===== config.mk =====
export PLATFORM = asap7
export DESIGN_NAME = lsu
export DESIGN_NICKNAME = d
export VERILOG_FILES = /design/src/rtl/mem_pkg.sv /design/src/rtl/lsu_addr_check.sv /design/src/rtl/lsu.sv
export SDC_FILE = /design/constraint.sdc
export NUM_CORES = 1
export LEC_CHECK = 0
export BUFFER_PORTS_ARGS = -buffer_cell BUFx2_ASAP7_75t_R
export CAP_MARGIN = 20
export CORE_MARGIN = 1
export CORE_UTILIZATION = 45
export CORNER = BC
export DETAILED_ROUTE_END_ITERATION = 8
export PLACE_DENSITY = 0.84
export SETUP_SLACK_MARGIN = 40.0
export SLEW_MARGIN = 25
export SYNTH_ARGS = -nofsm -noshare
export SYNTH_HDL_FRONTEND = slang
export SYNTH_SLANG_ARGS = --single-unit
export TNS_END_PERCENT = 10

===== constraint.sdc =====
# times in ps, capacitances in fF
create_clock -name clk_i -period 710 [get_ports clk_i]
set_input_delay 71 -clock clk_i [delete_from_list [all_inputs] [get_ports clk_i]]
set_output_delay 71 -clock clk_i [all_outputs]
set_load 2 [all_outputs]

===== src/rtl/mem_pkg.sv =====
// Shared memory-subsystem encodings: access size codes, error codes and the
// LSU state encoding. Also imported by the ram and the bus decoder.
package mem_pkg;

   localparam logic [1:0] SZ_BYTE = 2'b00;
   localparam logic [1:0] SZ_HALF = 2'b01;
   localparam logic [1:0] SZ_WORD = 2'b10;
   localparam logic [1:0] SZ_ILL  = 2'b11;

   localparam logic [1:0] ERR_OK       = 2'b00;
   localparam logic [1:0] ERR_MISALIGN = 2'b01;
   localparam logic [1:0] ERR_RANGE    = 2'b10;
   localparam logic [1:0] ERR_SIZE     = 2'b11;

   localparam logic [1:0] ST_IDLE   = 2'd0;
   localparam logic [1:0] ST_ACCESS = 2'd1;
   localparam logic [1:0] ST_RESP   = 2'd2;

endpackage


===== src/rtl/lsu_addr_check.sv =====
// Effective-address generation and request classification (size, alignment,
// window range), purely combinational.
module lsu_addr_check
   import mem_pkg::*;
#(
   parameter logic [31:0] MEM_BASE = 32'h0000_0000,
   parameter int unsigned MEM_SIZE = 1024
) (
   input  logic [31:0] base,
   input  logic [31:0] offset,
   input  logic [1:0]  size,
   output logic [31:0] ea,
   output logic [1:0]  err
);

   logic [31:0] rel;

   assign ea  = base + offset;
   // An address below MEM_BASE wraps to a huge offset, so one compare covers both bounds.
   assign rel = ea - MEM_BASE;

   always_comb begin
      err = ERR_OK;
      if (size == SZ_ILL) begin
         err = ERR_SIZE;
      end else if ((size == SZ_HALF && ea[0]) ||
                   (size == SZ_WORD && ea[1:0] != 2'b00)) begin
         err = ERR_MISALIGN;
      end else if (rel >= 32'(MEM_SIZE)) begin
         err = ERR_RANGE;
      end
   end

endmodule


===== src/rtl/lsu.sv =====
// Load/store unit: one outstanding request, a single-cycle RAM access and a
// registered response held until writeback takes it.
module lsu
   import mem_pkg::*;
#(
   parameter logic [31:0] MEM_BASE = 32'h0000_0000,
   parameter int unsigned MEM_SIZE = 1024
) (
   input  logic        clk_i,
   input  logic        rst_i,
   input  logic        req_valid_i,
   output logic        req_ready_o,
   input  logic        req_we_i,
   input  logic [1:0]  req_size_i,
   input  logic        req_unsigned_i,
   input  logic [31:0] req_base_i,
   input  logic [31:0] req_offset_i,
   input  logic [31:0] req_wdata_i,
   input  logic [4:0]  req_rd_i,
   output logic [31:0] ram_addr_o,
   output logic [31:0] ram_wdata_o,
   output logic        ram_we_o,
   output logic [1:0]  ram_hb_o,
   output logic        ram_uload_o,
   input  logic [31:0] ram_rdata_i,
   output logic        resp_valid_o,
   input  logic        resp_ready_i,
   output logic [31:0] resp_rdata_o,
   output logic [4:0]  resp_rd_o,
   output logic [1:0]  resp_err_o
);

   logic [1:0]  state;
   logic [31:0] ea_q;
   logic [31:0] wdata_q;
   logic        we_q;
   logic [1:0]  size_q;
   logic        uns_q;
   logic [4:0]  rd_q;
   logic [1:0]  err_q;
   logic [31:0] rdata_q;
   logic [31:0] chk_ea;
   logic [1:0]  chk_err;

   lsu_addr_check #(
      .MEM_BASE(MEM_BASE),
      .MEM_SIZE(MEM_SIZE)
   ) u_addr_check (
      .base   (req_base_i),
      .offset (req_offset_i),
      .size   (req_size_i),
      .ea     (chk_ea),
      .err    (chk_err)
   );

   always_ff @(posedge clk_i or posedge rst_i) begin
      if (rst_i) begin
         state   <= ST_IDLE;
         ea_q    <= '0;
         wdata_q <= '0;
         we_q    <= 1'b0;
         size_q  <= SZ_WORD;
         uns_q   <= 1'b0;
         rd_q    <= '0;
         err_q   <= ERR_OK;
         rdata_q <= '0;
      end else begin
         case (state)
            ST_IDLE: begin
               if (req_valid_i) begin
                  ea_q    <= chk_ea;
                  wdata_q <= req_wdata_i;
                  we_q    <= req_we_i;
                  size_q  <= req_size_i;
                  uns_q   <= req_unsigned_i;
                  rd_q    <= req_rd_i;
                  err_q   <= chk_err;
                  rdata_q <= '0;
                  state   <= (chk_err != ERR_OK) ? ST_RESP : ST_ACCESS;
               end
            end
            ST_ACCESS: begin
               rdata_q <= we_q ? 32'd0 : ram_rdata_i;
               state   <= ST_RESP;
            end
            ST_RESP: begin
               if (resp_ready_i) state <= ST_IDLE;
            end
            default: state <= ST_IDLE;
         endcase
      end
   end

   // RAM strobes are gated by state, so an async reset drops them at once.
   assign req_ready_o  = (state == ST_IDLE) && !rst_i;
   assign ram_addr_o   = ea_q;
   assign ram_wdata_o  = wdata_q;
   assign ram_we_o     = (state == ST_ACCESS) && we_q;
   assign ram_hb_o     = (state == ST_ACCESS) ? size_q : SZ_WORD;
   assign ram_uload_o  = (state == ST_ACCESS) && uns_q;
   assign resp_valid_o = (state == ST_RESP);
   assign resp_rdata_o = rdata_q;
   assign resp_rd_o    = rd_q;
   assign resp_err_o   = err_q;

endmodule


-- After elaboration in Yosys (flattened, before gate mapping)
Cells that the tools add are included.
- register bits after elaboration: 109
- output and inout bits: 109
- word-level logic and storage cells: 43
- add/subtract/negate cells: 1
- magnitude comparators: 1
- eq/ne operators: 7
- muxes and demuxes: 11
- reductions and logical operators: 14
- operator list (operator ; number):
    two-way mux 32 bit ; 2
    case mux 32 bit (2 select lines) ; 1
    adder 32 bit ; 1
    >= comparator 32 x 11 -> 1 bit (second input constant) ; 1
    two-way mux 2 bit ; 7
    == test 2 bit (second input constant) ; 3
    case mux 2 bit (3 select lines) ; 1
    AND reduction 2 bit ; 3
    nonzero test 2 bit ; 3
    logical AND 1 bit ; 5
    == test 2 x 1 -> 1 bit (second input constant) ; 2
    logical NOT 2 bit ; 1
    inequality test 2 x 1 -> 1 bit (second input constant) ; 1
    inequality test 2 bit (second input constant) ; 1
    logical NOT 1 bit ; 1
    logical OR 1 bit ; 1

-- Logic depth before layout (Yosys ltp)
Gate-level depths: netlist (run 1).
- word-level depth: 10
- mapped depth: 12
- mapped depth without buffers: 12

-- Cells and area by module
A second synthesis (run 1) with hierarchy kept.
- cells, all modules: 732
- area total of the unflattened synthesis: 101.783 um^2
- by module, submodules not included (module ; times used ; cells an instance ; area each (um^2) ; seq. area each (um^2)):
    lsu ; 1 ; 438 ; 68.103 ; 41.320
    lsu_addr_check ; 1 ; 294 ; 33.680 ; 0.000

-- Worst setup path after synthesis (run 1)
No wires, ideal clock.
- path kind: input to output
- from: in rst_i
- to: out req_ready_o
- arrival: 347.3 ps
- setup slack: 291.7 ps
- stages on the path: 2
- cells stage by stage: INVx1 > AND3x1
- longest elaborated chain between the ends: 2
- ends and longest elaborated chain (element ; line ; source):
    from (decl) ; lsu.sv:10 ; input logic rst_i,
    logical NOT 1 bit ; lsu.sv:95 ; assign req_ready_o = (state == ST_IDLE) && !rst_i;
    logical AND 1 bit ; lsu.sv:95 ;
    to (decl) ; lsu.sv:12 ; output logic req_ready_o,
No other way between the ends.

-- Worst setup path after layout (run 1)
- from: in req_base_i[0]
- to: reg state[1]
- longest elaborated chain between the ends: 10
- ends and longest elaborated chain (element ; line ; source):
    from (decl) ; lsu.sv:16 ; input logic [31:0] req_base_i,
    adder 32 bit * ; lsu_addr_check.sv:18 ; assign ea = base + offset;
    branches (longest 3 deep; another with >= comparator 32 x 11 -> 1 bit) ; n/a ;
    two-way mux 2 bit * ; lsu_addr_check.sv:26 ; end else if ((size == SZ_HALF && ea[0]) ||
    two-way mux 2 bit * ; lsu_addr_check.sv:24 ; if (size == SZ_ILL) begin
    nonzero test 2 bit * ; lsu.sv:79 ; state <= (chk_err != ERR_OK) ? ST_RESP : ST_ACCESS;
    two-way mux 2 bit * ; lsu.sv:79 ;
    two-way mux 2 bit * ; lsu.sv:70 ; if (req_valid_i) begin
    case mux 2 bit (3 select lines) * ; lsu.sv:68 ; case (state)
    to (signal assigned) ; lsu.sv:79 ;
    to (decl) ; lsu.sv:33 ; logic [1:0] state;
Mark *: on every way between the ends. The select of a mux whose other input is x is not followed.
A chain may end at the register's enable or synchronous reset.

==> results.cfg, run 1 <==
[setup_path]
critPathKind = in -> reg
end_kind = flip-flop
worst_r2r_startpoint = state[0]
crit_start = req_base_i[0]
worstPathMaxFanout = 5
endpoint = state[1]
r2r_cells = 5
r2r-end = ram_addr_o[6]
cp.required_ps = 757
setup.worst_path.start_class = input pin
worstPathArrival_ps = 394
r2r_setup_slack_ps = 385

[timing]
rsz0062_at_grt = no
min_period_ps = 346.8
slew_headroom_pct = 40.14
fmax_mhz = 2884
tns_ps = 0
period_share_pct = 48.84
hold_ws_ps = 26.13
setup_viol = 0
worst_slew_pin_slew_ps = 191.5
fin_skew_ps = 2.987
final-hold-violation-count = 0
drv_slew = 0

[cts]
clock_latency_ps = 51
postCtsResizedCells = 0
cts_setup_buffers = 0
cts_root_buffer = BUFx4
htree_levels = 3
cts_sinks = 109
clk_pin_slew_worst_paths_ps = 27
clock_path_buffers = 2
cts_buffers = 9
hold_buffers = 0
cts_tree = done

[placement]
routabilityCongestion = 0.5639
hpwl_mm = 1.897
dpl.cell_count = 1170
portBuffers = 249

[synth]
avgSynthCellArea_um2 = 0.1399
ys.flop_type = DFFASRHQNx1
synth_cell_type_count = 36
syn_area_um2 = 101.6
ys_warn_count = 1
synth_cells = 726
async_reset_ff_share_pct = 100.0
synth_seq_cells = 109
yosysSeqAreaShare_pct = 40.68

[job]
max_cap_violations = 0

[pwr]
powerDensity_nw_per_um2 = 5572
finalPower_uw = 722.8
p_leak_uw = 0.07136
ir_drop_v = 0.001971

[global_routing]
gr-total-overflow = 0
grt_pass1_vias = 7255
grtUsagem3_pct = 18.87
grt.busiest_layer = M2
grt_first_pass_wirelength_mm = 3.646
use_m2_pct = 22.52
grt_max_degree = 83
grtUsageTotal_pct = 9.723
use_m4_pct = 3.260

[finish]
area_growth_pct = 27.74
drive_gt1_share_pct = 52.27
antennaDiodeCount = 0
nNetsFinal = 1216
final_util_pct = 58.40
layout.cells.non_filler = 1189

[routing]
vias_per_cell = 6.560
drtAntennaViolNets = 0
vias = 7800
drt_iter0_markers = 132
drc = 0
wl_mm = 2.374
drt_pass1_iterations = 4
wl_per_cell_um = 1.997

[floorplanning]
initial_core_util_pct = 45.72
die_w_um = 17.02
coreArea_um2 = 222.1
fp.dieArea_um2 = 289.8
num_rows = 55
die-height_um = 17.02
ioPinCount = 250

[hold_path]
min_path_type = in -> reg

[outcome]
status = finished clean
[area by class of cell]
class                   count  area [um^2]
clock buffers               9       0.9185
tie cells                 109        4.768
clock inverters             7        1.925
well taps                 110        3.208
fillers                  1193        92.39
flip-flops and latches    109        41.32
repair buffers            253        19.14
multi-input cells         481        53.58
inverters                 111        4.870
[synthesized netlist by cell type, drive strengths merged (6+ instances only)]
cell,n,share of area [%]
AND2,54,4.7
OA21,75,7.5
OA211,9,1.0
AO21,40,3.4
XOR2,44,7.0
INV,111,4.8
NOR2,10,0.86
AND3,16,1.4
AND4,17,1.7
MAJ,21,2.7
OAI21,6,0.69
XNOR2,17,2.7
OR2,70,6.0
AO22,33,4.3
BUF,24,1.8
AO221,12,1.7
DFFASRHQN,109,41
AO32,6,0.70
NAND2,19,1.6
[worst min-delay path by stage]
stage,startpoint,endpoint,slack [ps],depth (start not counted)
3_5_place_dp,resp_err_o[1],resp_err_o[1],40,1
2_1_floorplan,resp_err_o[1],resp_err_o[1],37,1
5_1_grt,ram_rdata_i[29],resp_rdata_o[29],23,2
6_report,ram_rdata_i[29],resp_rdata_o[29],26,2
3_3_place_gp,ram_addr_o[28],ram_addr_o[28],40,1
4_1_cts,ram_rdata_i[29],resp_rdata_o[29],25,2
[routing by layer]
| metal | part of all wire (%) | wire length [um] | up-vias |
|---|---|---|---|
| M1 | - | - | 3011 |
| M2 | 34 | 807 | 4159 |
| M3 | 47 | 1110 | 504 |
| M4 | 14 | 338 | 126 |
| M5 | 4.9 | 117 | 0 |
| M6 | 0 | 0 | 0 |
| M7 | 0 | 0 | - |
[cell usage in the layout, fill, tap and decap left out, types with 2 or more instances in the layout]
cell            n
OA21x2         75
OAI21x1         6
NAND2x1        19
TIEHIx1       109
AOI221x1        3
OR3x1           5
BUFx2         249
AO32x1          5
OAI22x1         2
AO21x1         40
MAJx2          21
BUFx16f         2
OR5x1           5
AO22x1         33
DFFASRHQNx1   109
XNOR2x2        16
CKINVDCx6p67    4
BUFx4           9
AND3x1         15
AOI21x1         5
INVx1         110
OA211x2         9
AO221x1        12
NOR2x1         10
AND2x2         54
XOR2x1          3
AO31x2          5
NOR3x1          2
AND4x1         17
XOR2x2         41
INVx5           2
OR2x2          70
[worst max-delay path, cell delays in order]
cell,delay (ps)
BUFx2,14
AND2x2,17
FAx1,20
INVx1,10
AO221x1,28
AO32x2,35
AOI221x1,23
XNOR2x2,29
OR2x2,16
OR5x1,31
OR5x1,37
OR5x1,33
AO32x1,25
[registers in the layout, summed over array words and instances (netlist names)]
register / flops
resp_rdata_o: 32
ram_addr_o: 32
state: 2
ram_wdata_o: 32
we_q: 1
uns_q: 1
resp_rd_o: 5
resp_err_o: 2
size_q: 2
[where the power goes]
group | total (uW) | internal [uW] | switching (uW)
clock network | 134 | 41.8 | 91.7
logic | 333 | 177 | 155
registers | 257 | 242 | 14.8
[cell families after synthesis]
logic type,after synthesis,synth area share [%]
AND/OR/NAND/NOR,200,17.84
other,1,0.04307
flip-flops,109,40.68
buffers and inverters,135,6.532
AO/OA/AOI/OAI,198,22.29
XOR/XNOR,61,9.690
adder cells (fa/ha/maj),22,2.914
[through the flow]
stage / setup slack, ps / area [um^2]
finish: 363.2 / 129.7
global route: 356.2 / 129.7
CTS: 366.4 / 128.8
detailed placement: 312.8 / 126.0
global placement: 313.5 / 126.0
floorplan: 291.7 / 106.3
Power figures use the tool's default switching activity.
==> run 2: changes to the inputs <==
clock period = 361 ps   (was 710 ps; I/O delays follow)
==> results.cfg, run 2 (same netlist as run 1, synthesis figures left out) <==
[outcome]
status = finished clean

[finish]
nNetsFinal = 1292
final_common_cell = BUFx2
drive_gt1_share_pct = 55.41
antennaDiodeCount = 0
mostFrequentLayoutCells = BUFx2, INVx1, DFFASRHQNx1, TIEHIx1, OA21x2
layout.cells.non_filler = 1265
area_growth_pct = 32.37

[global_routing]
grt.busiest_layer = M2
grt_pass1_vias = 7859
grt_max_degree = 110
gr-total-overflow = 0
grtUsageTotal_pct = 10.27
use_m4_pct = 3.178
grtUsagem3_pct = 21.48
grt_first_pass_wirelength_mm = 3.858
use_m2_pct = 22.83

[cts]
clock_path_buffers = 2
htree_levels = 3
cts_buffers = 9
cts_setup_buffers = 0
cts_sinks = 109
cts_tree = done
cts_root_buffer = BUFx4
clk_pin_slew_worst_paths_ps = 28
clock_latency_ps = 52

[pwr]
power.internal_uw = 914.6
powerDensity_nw_per_um2 = 10670
power_frac_clock_pct = 18.0
ir_drop_v = 0.003608
p_seq_share_pct = 35.2
p_leak_uw = 0.07424
switching_share_pct = 36.23
switchingPower_uw = 519.6
p_comb_share_pct = 46.8

[placement]
hpwl_mm = 1.892
portBuffers = 249
routabilityCongestion = 0.5759
dpl.cell_count = 1177

[timing]
rsz0062_at_grt = no
period_share_pct = 84.16
drv_slew = 0
setup_viol = 0
slew_headroom_pct = 56.09
fmax_mhz = 3291
min_period_ps = 303.8
final-hold-violation-count = 0
tns_ps = 0
fin_skew_ps = 3.231
worst_slew_pin_slew_ps = 140.5

[floorplanning]
die_w_um = 17.02
coreArea_um2 = 222.1
num_rows = 55
die-height_um = 17.02
fp.dieArea_um2 = 289.8
initial_core_util_pct = 45.72
ioPinCount = 250

[setup_path]
worstPathMaxFanout = 4
critPathKind = in -> reg
setup.worst_path.start_class = input pin
end_kind = flip-flop
cp.required_ps = 407
worstPathArrival_ps = 350

[routing]
vias = 8343
wl_mm = 2.474
drt_pass1_iterations = 3
drc = 0
wl_per_cell_um = 1.956
drt_iter0_markers = 214
vias_per_cell = 6.595
drtAntennaViolNets = 0

[hold_path]
min_path_type = in -> reg

[job]
max_cap_violations = 0
-- run 2: changes by cell type in the layout (fill, tap and decap cells not counted), sizes merged --
| cell | before | now |
|---|---|---|
| BUF | 262 | 338 |
| CKINVDC | 5 | 4 |
| INV | 113 | 114 |
-- run 2: area by class of cell --
type                       count  area (um^2)
clock buffer                   9       0.9185
clock inverter                 7        1.560
fill                        1132        87.68
inverter                     111        4.870
multi-input combinational    481        53.58
sequential                   109        41.32
tap                          110        3.208
tie                          109        4.768
timing repair buffer         329        24.22
-- run 2: stage by stage --
stage | util, % | worst slack [ps] | hold WS (ps) | power, uW | instance area, um^2
6_report | 60.53 | 57.18 | 2.937 | 1434 | 134.4
4_1_cts | 60.53 | 59.21 | 2.088 | 1436 | 134.4
2_1_floorplan | - | 31.95 | 37.27 | 987.9 | 106.3
3_5_place_dp | 57.05 | 6.230 | 38.87 | 1168 | 126.7
3_3_place_gp | 57.05 | 8.563 | 38.86 | 1163 | 126.7
5_1_grt | 60.53 | 51.61 | 0.2144 | 1481 | 134.4
-- run 2: final timing paths --
kind                            depth (start not counted)          endpoint  slack [ps]             from
worst min register to register                          1     resp_err_o[1]          39    resp_err_o[1]
worst max register to register                          6             uns_q          94         state[0]
max in group asynchronous                               3         size_q[1]         294            rst_i
worst max-delay path                                   13          state[1]          57    req_base_i[0]
worst min-delay path                                    3  resp_rdata_o[17]           3  ram_rdata_i[17]
min in group asynchronous                               3  resp_rdata_o[15]          15            rst_i
-- run 2: layer usage --
layer | part of all wire, % | wire (um)
M4 | 15 | 375
M3 | 48 | 1196
M7 | 0 | 0
M6 | 0 | 0
M2 | 33 | 810
M5 | 3.8 | 93
-- run 2: critical path, cell delays in order --
cell and delay [ps]:
BUFx2 12, AND2x2 16, FAx1 21, INVx1 9
AO221x1 27, AO32x2 34, AOI221x1 21, XNOR2x2 29
OR2x2 16, OR5x1 31, OR5x1 37, OR5x1 33
AO32x1 25
-- run 2: power by group through the flow --
stage          Sequential (uW)  Combinational [uW]  Clock (uW)
2_1_floorplan              515                 473           0
3_3_place_gp               516                 647           0
3_5_place_dp               517                 651           0
4_1_cts                    505                 671         260
5_1_grt                    509                 700         272
6_report                   505                 671         258
-- run 2: timing repair --
| action | CTS | global route |
|---|---|---|
| resized for setup | 0 | 0 |
| setup endpoints to repair | 0 | 0 |
| hold buffers | 72 | 0 |
| endpoints found under the hold margin | 72 | 0 |
==> run 3: changes to the inputs <==
PLACE_DENSITY = 0.87   (was 0.84)
clock period = 260 ps   (was 361 ps; I/O delays follow)
==> results.cfg, run 3 (same netlist as run 1, synthesis figures left out) <==
[outcome]
status = complete, but fails checks
violations = negative setup slack

[floorplanning]
die_w_um = 17.02
fp.dieArea_um2 = 289.8
coreArea_um2 = 222.1
ioPinCount = 250
initial_core_util_pct = 45.72
num_rows = 55
die-height_um = 17.02

[timing]
rsz0062_at_grt = yes
final-hold-violation-count = 0
tns_ps = -16.22
fmax_mhz = 3687
fin_skew_ps = 3.939
fin_ws_ps = -11.24
hold_ws_ps = 3.648
min_period_ps = 271.2
setup_viol = 2
worst_slew_pin_slew_ps = 166.3
drv_slew = 0
period_share_pct = 104.3
slew_headroom_pct = 48.02

[cts]
clock_path_buffers = 2
clk_pin_slew_worst_paths_ps = 27
cts_root_buffer = BUFx4
cts_buffers = 9
cts_tree = done
htree_levels = 3
clock_latency_ps = 51
cts_sinks = 109

[finish]
layout.cells.non_filler = 1456
fillCellCount = 1013
final_util_pct = 68.00
drive_gt1_share_pct = 61.89
mostFrequentLayoutCells = BUFx2, BUFx3, INVx1, DFFASRHQNx1, TIEHIx1
antennaDiodeCount = 0
final_common_cell = BUFx2
nNetsFinal = 1483
area_growth_pct = 48.72

[placement]
hpwl_mm = 2.046
dpl.cell_count = 1291
routabilityCongestion = 0.5743
pre_cts_slack_ps = -77.38
portBuffers = 249

[routing]
vias_per_cell = 6.481
vias = 9436
drt_iter0_markers = 183
drtAntennaViolNets = 0
wl_mm = 2.904
drc = 0
wl_per_cell_um = 1.995
drt_pass1_iterations = 4

[setup_path]
setup.worst_path.start_class = input pin
worstPathArrival_ps = 318
critPathMaxStageDelay_ps = 34
end_kind = flip-flop
path_delay_family = compound AO/OA/AOI/OAI gates
worstPathMaxFanout = 4
cp_slowest_cell = OR5x1
critPathKind = in -> reg
r2r_setup_slack_ps = 44
crit_buf_inv = 2
cp_cell_sequence = BUFx6f > AND2x4 > FAx1 > INVx1 > AO221x1 > AO32x2 > AO21x1 > XOR2x2 > AO221x1 > OR5x1 > OR5x1 > OR5x1 > AO32x1
cp.required_ps = 307
path_common_cell = OR5x1

[hold_path]
min_path_type = in -> reg

[global_routing]
gr-total-overflow = 0
grt_pass1_vias = 8860
grt_first_pass_wirelength_mm = 4.447
grt_max_degree = 82
grtUsageTotal_pct = 11.92

[job]
max_cap_violations = 0

[pwr]
p_leak_uw = 0.08622
powerDensity_nw_per_um2 = 14250
ir_drop_v = 0.004762
run 3: worst register-to-register path: stages (launching register included):
cell and delay, ps:
DFFASRHQNx1 59, INVx1 28, OAI21x1 12, OR2x2 30, BUFx10 32, NAND2x1 26, OA21x2 17
run 3: report_power, final:
group          switching (uW)  internal [uW]
Clock                     265            121
Combinational             469            594
Sequential               44.5            661
Total                     778           1370
run 3: final cells by class:
class	count	area (um^2)	share of cell area, %
clock buffer	9	0.9185	0.6081
clock inverter	7	2.114	1.400
inverter	111	4.870	3.224
multi-input combinational	481	53.67	35.53
sequential	109	41.32	27.36
tap	110	3.208	2.124
tie	109	4.768	3.156
timing repair buffer	520	40.18	26.60
run 3: path summary, 6_finish.rpt:
kind / depth (start not counted) / start / end
setup / recovery: 13 / req_offset_i[0] / state[1]
max in group asynchronous: 4 / rst_i / ram_wdata_o[1]
min in group asynchronous: 3 / rst_i / resp_rdata_o[22]
hold reg to reg: 1 / resp_err_o[1] / resp_err_o[1]
setup reg to reg: 6 / state[0] / uns_q
hold / removal: 3 / req_size_i[0] / size_q[0]
run 3: what timing repair did:
action                                  CTS  global route
pin swaps                                19            13
setup buffers                             2             1
hold endpoints to repair                101             0
hold buffers                            146             0
endpoints found under the setup margin    5            40
gates resized for setup                   6             4
run 3: metrics by stage:
step	power [uW]	area, um^2
global route	2214	151.0
global placement	1707	136.9
CTS	2139	150.9
detailed placement	1718	136.9
floorplan	1373	106.5
finish	2153	151.0
run 3: layer usage:
layer  global-route usage, %  wire length [um]
M2                     25.76               912
M5                     3.136               121
M4                     3.383               438
M7                         0                 0
M6                         0                 0
M3                     25.76              1431
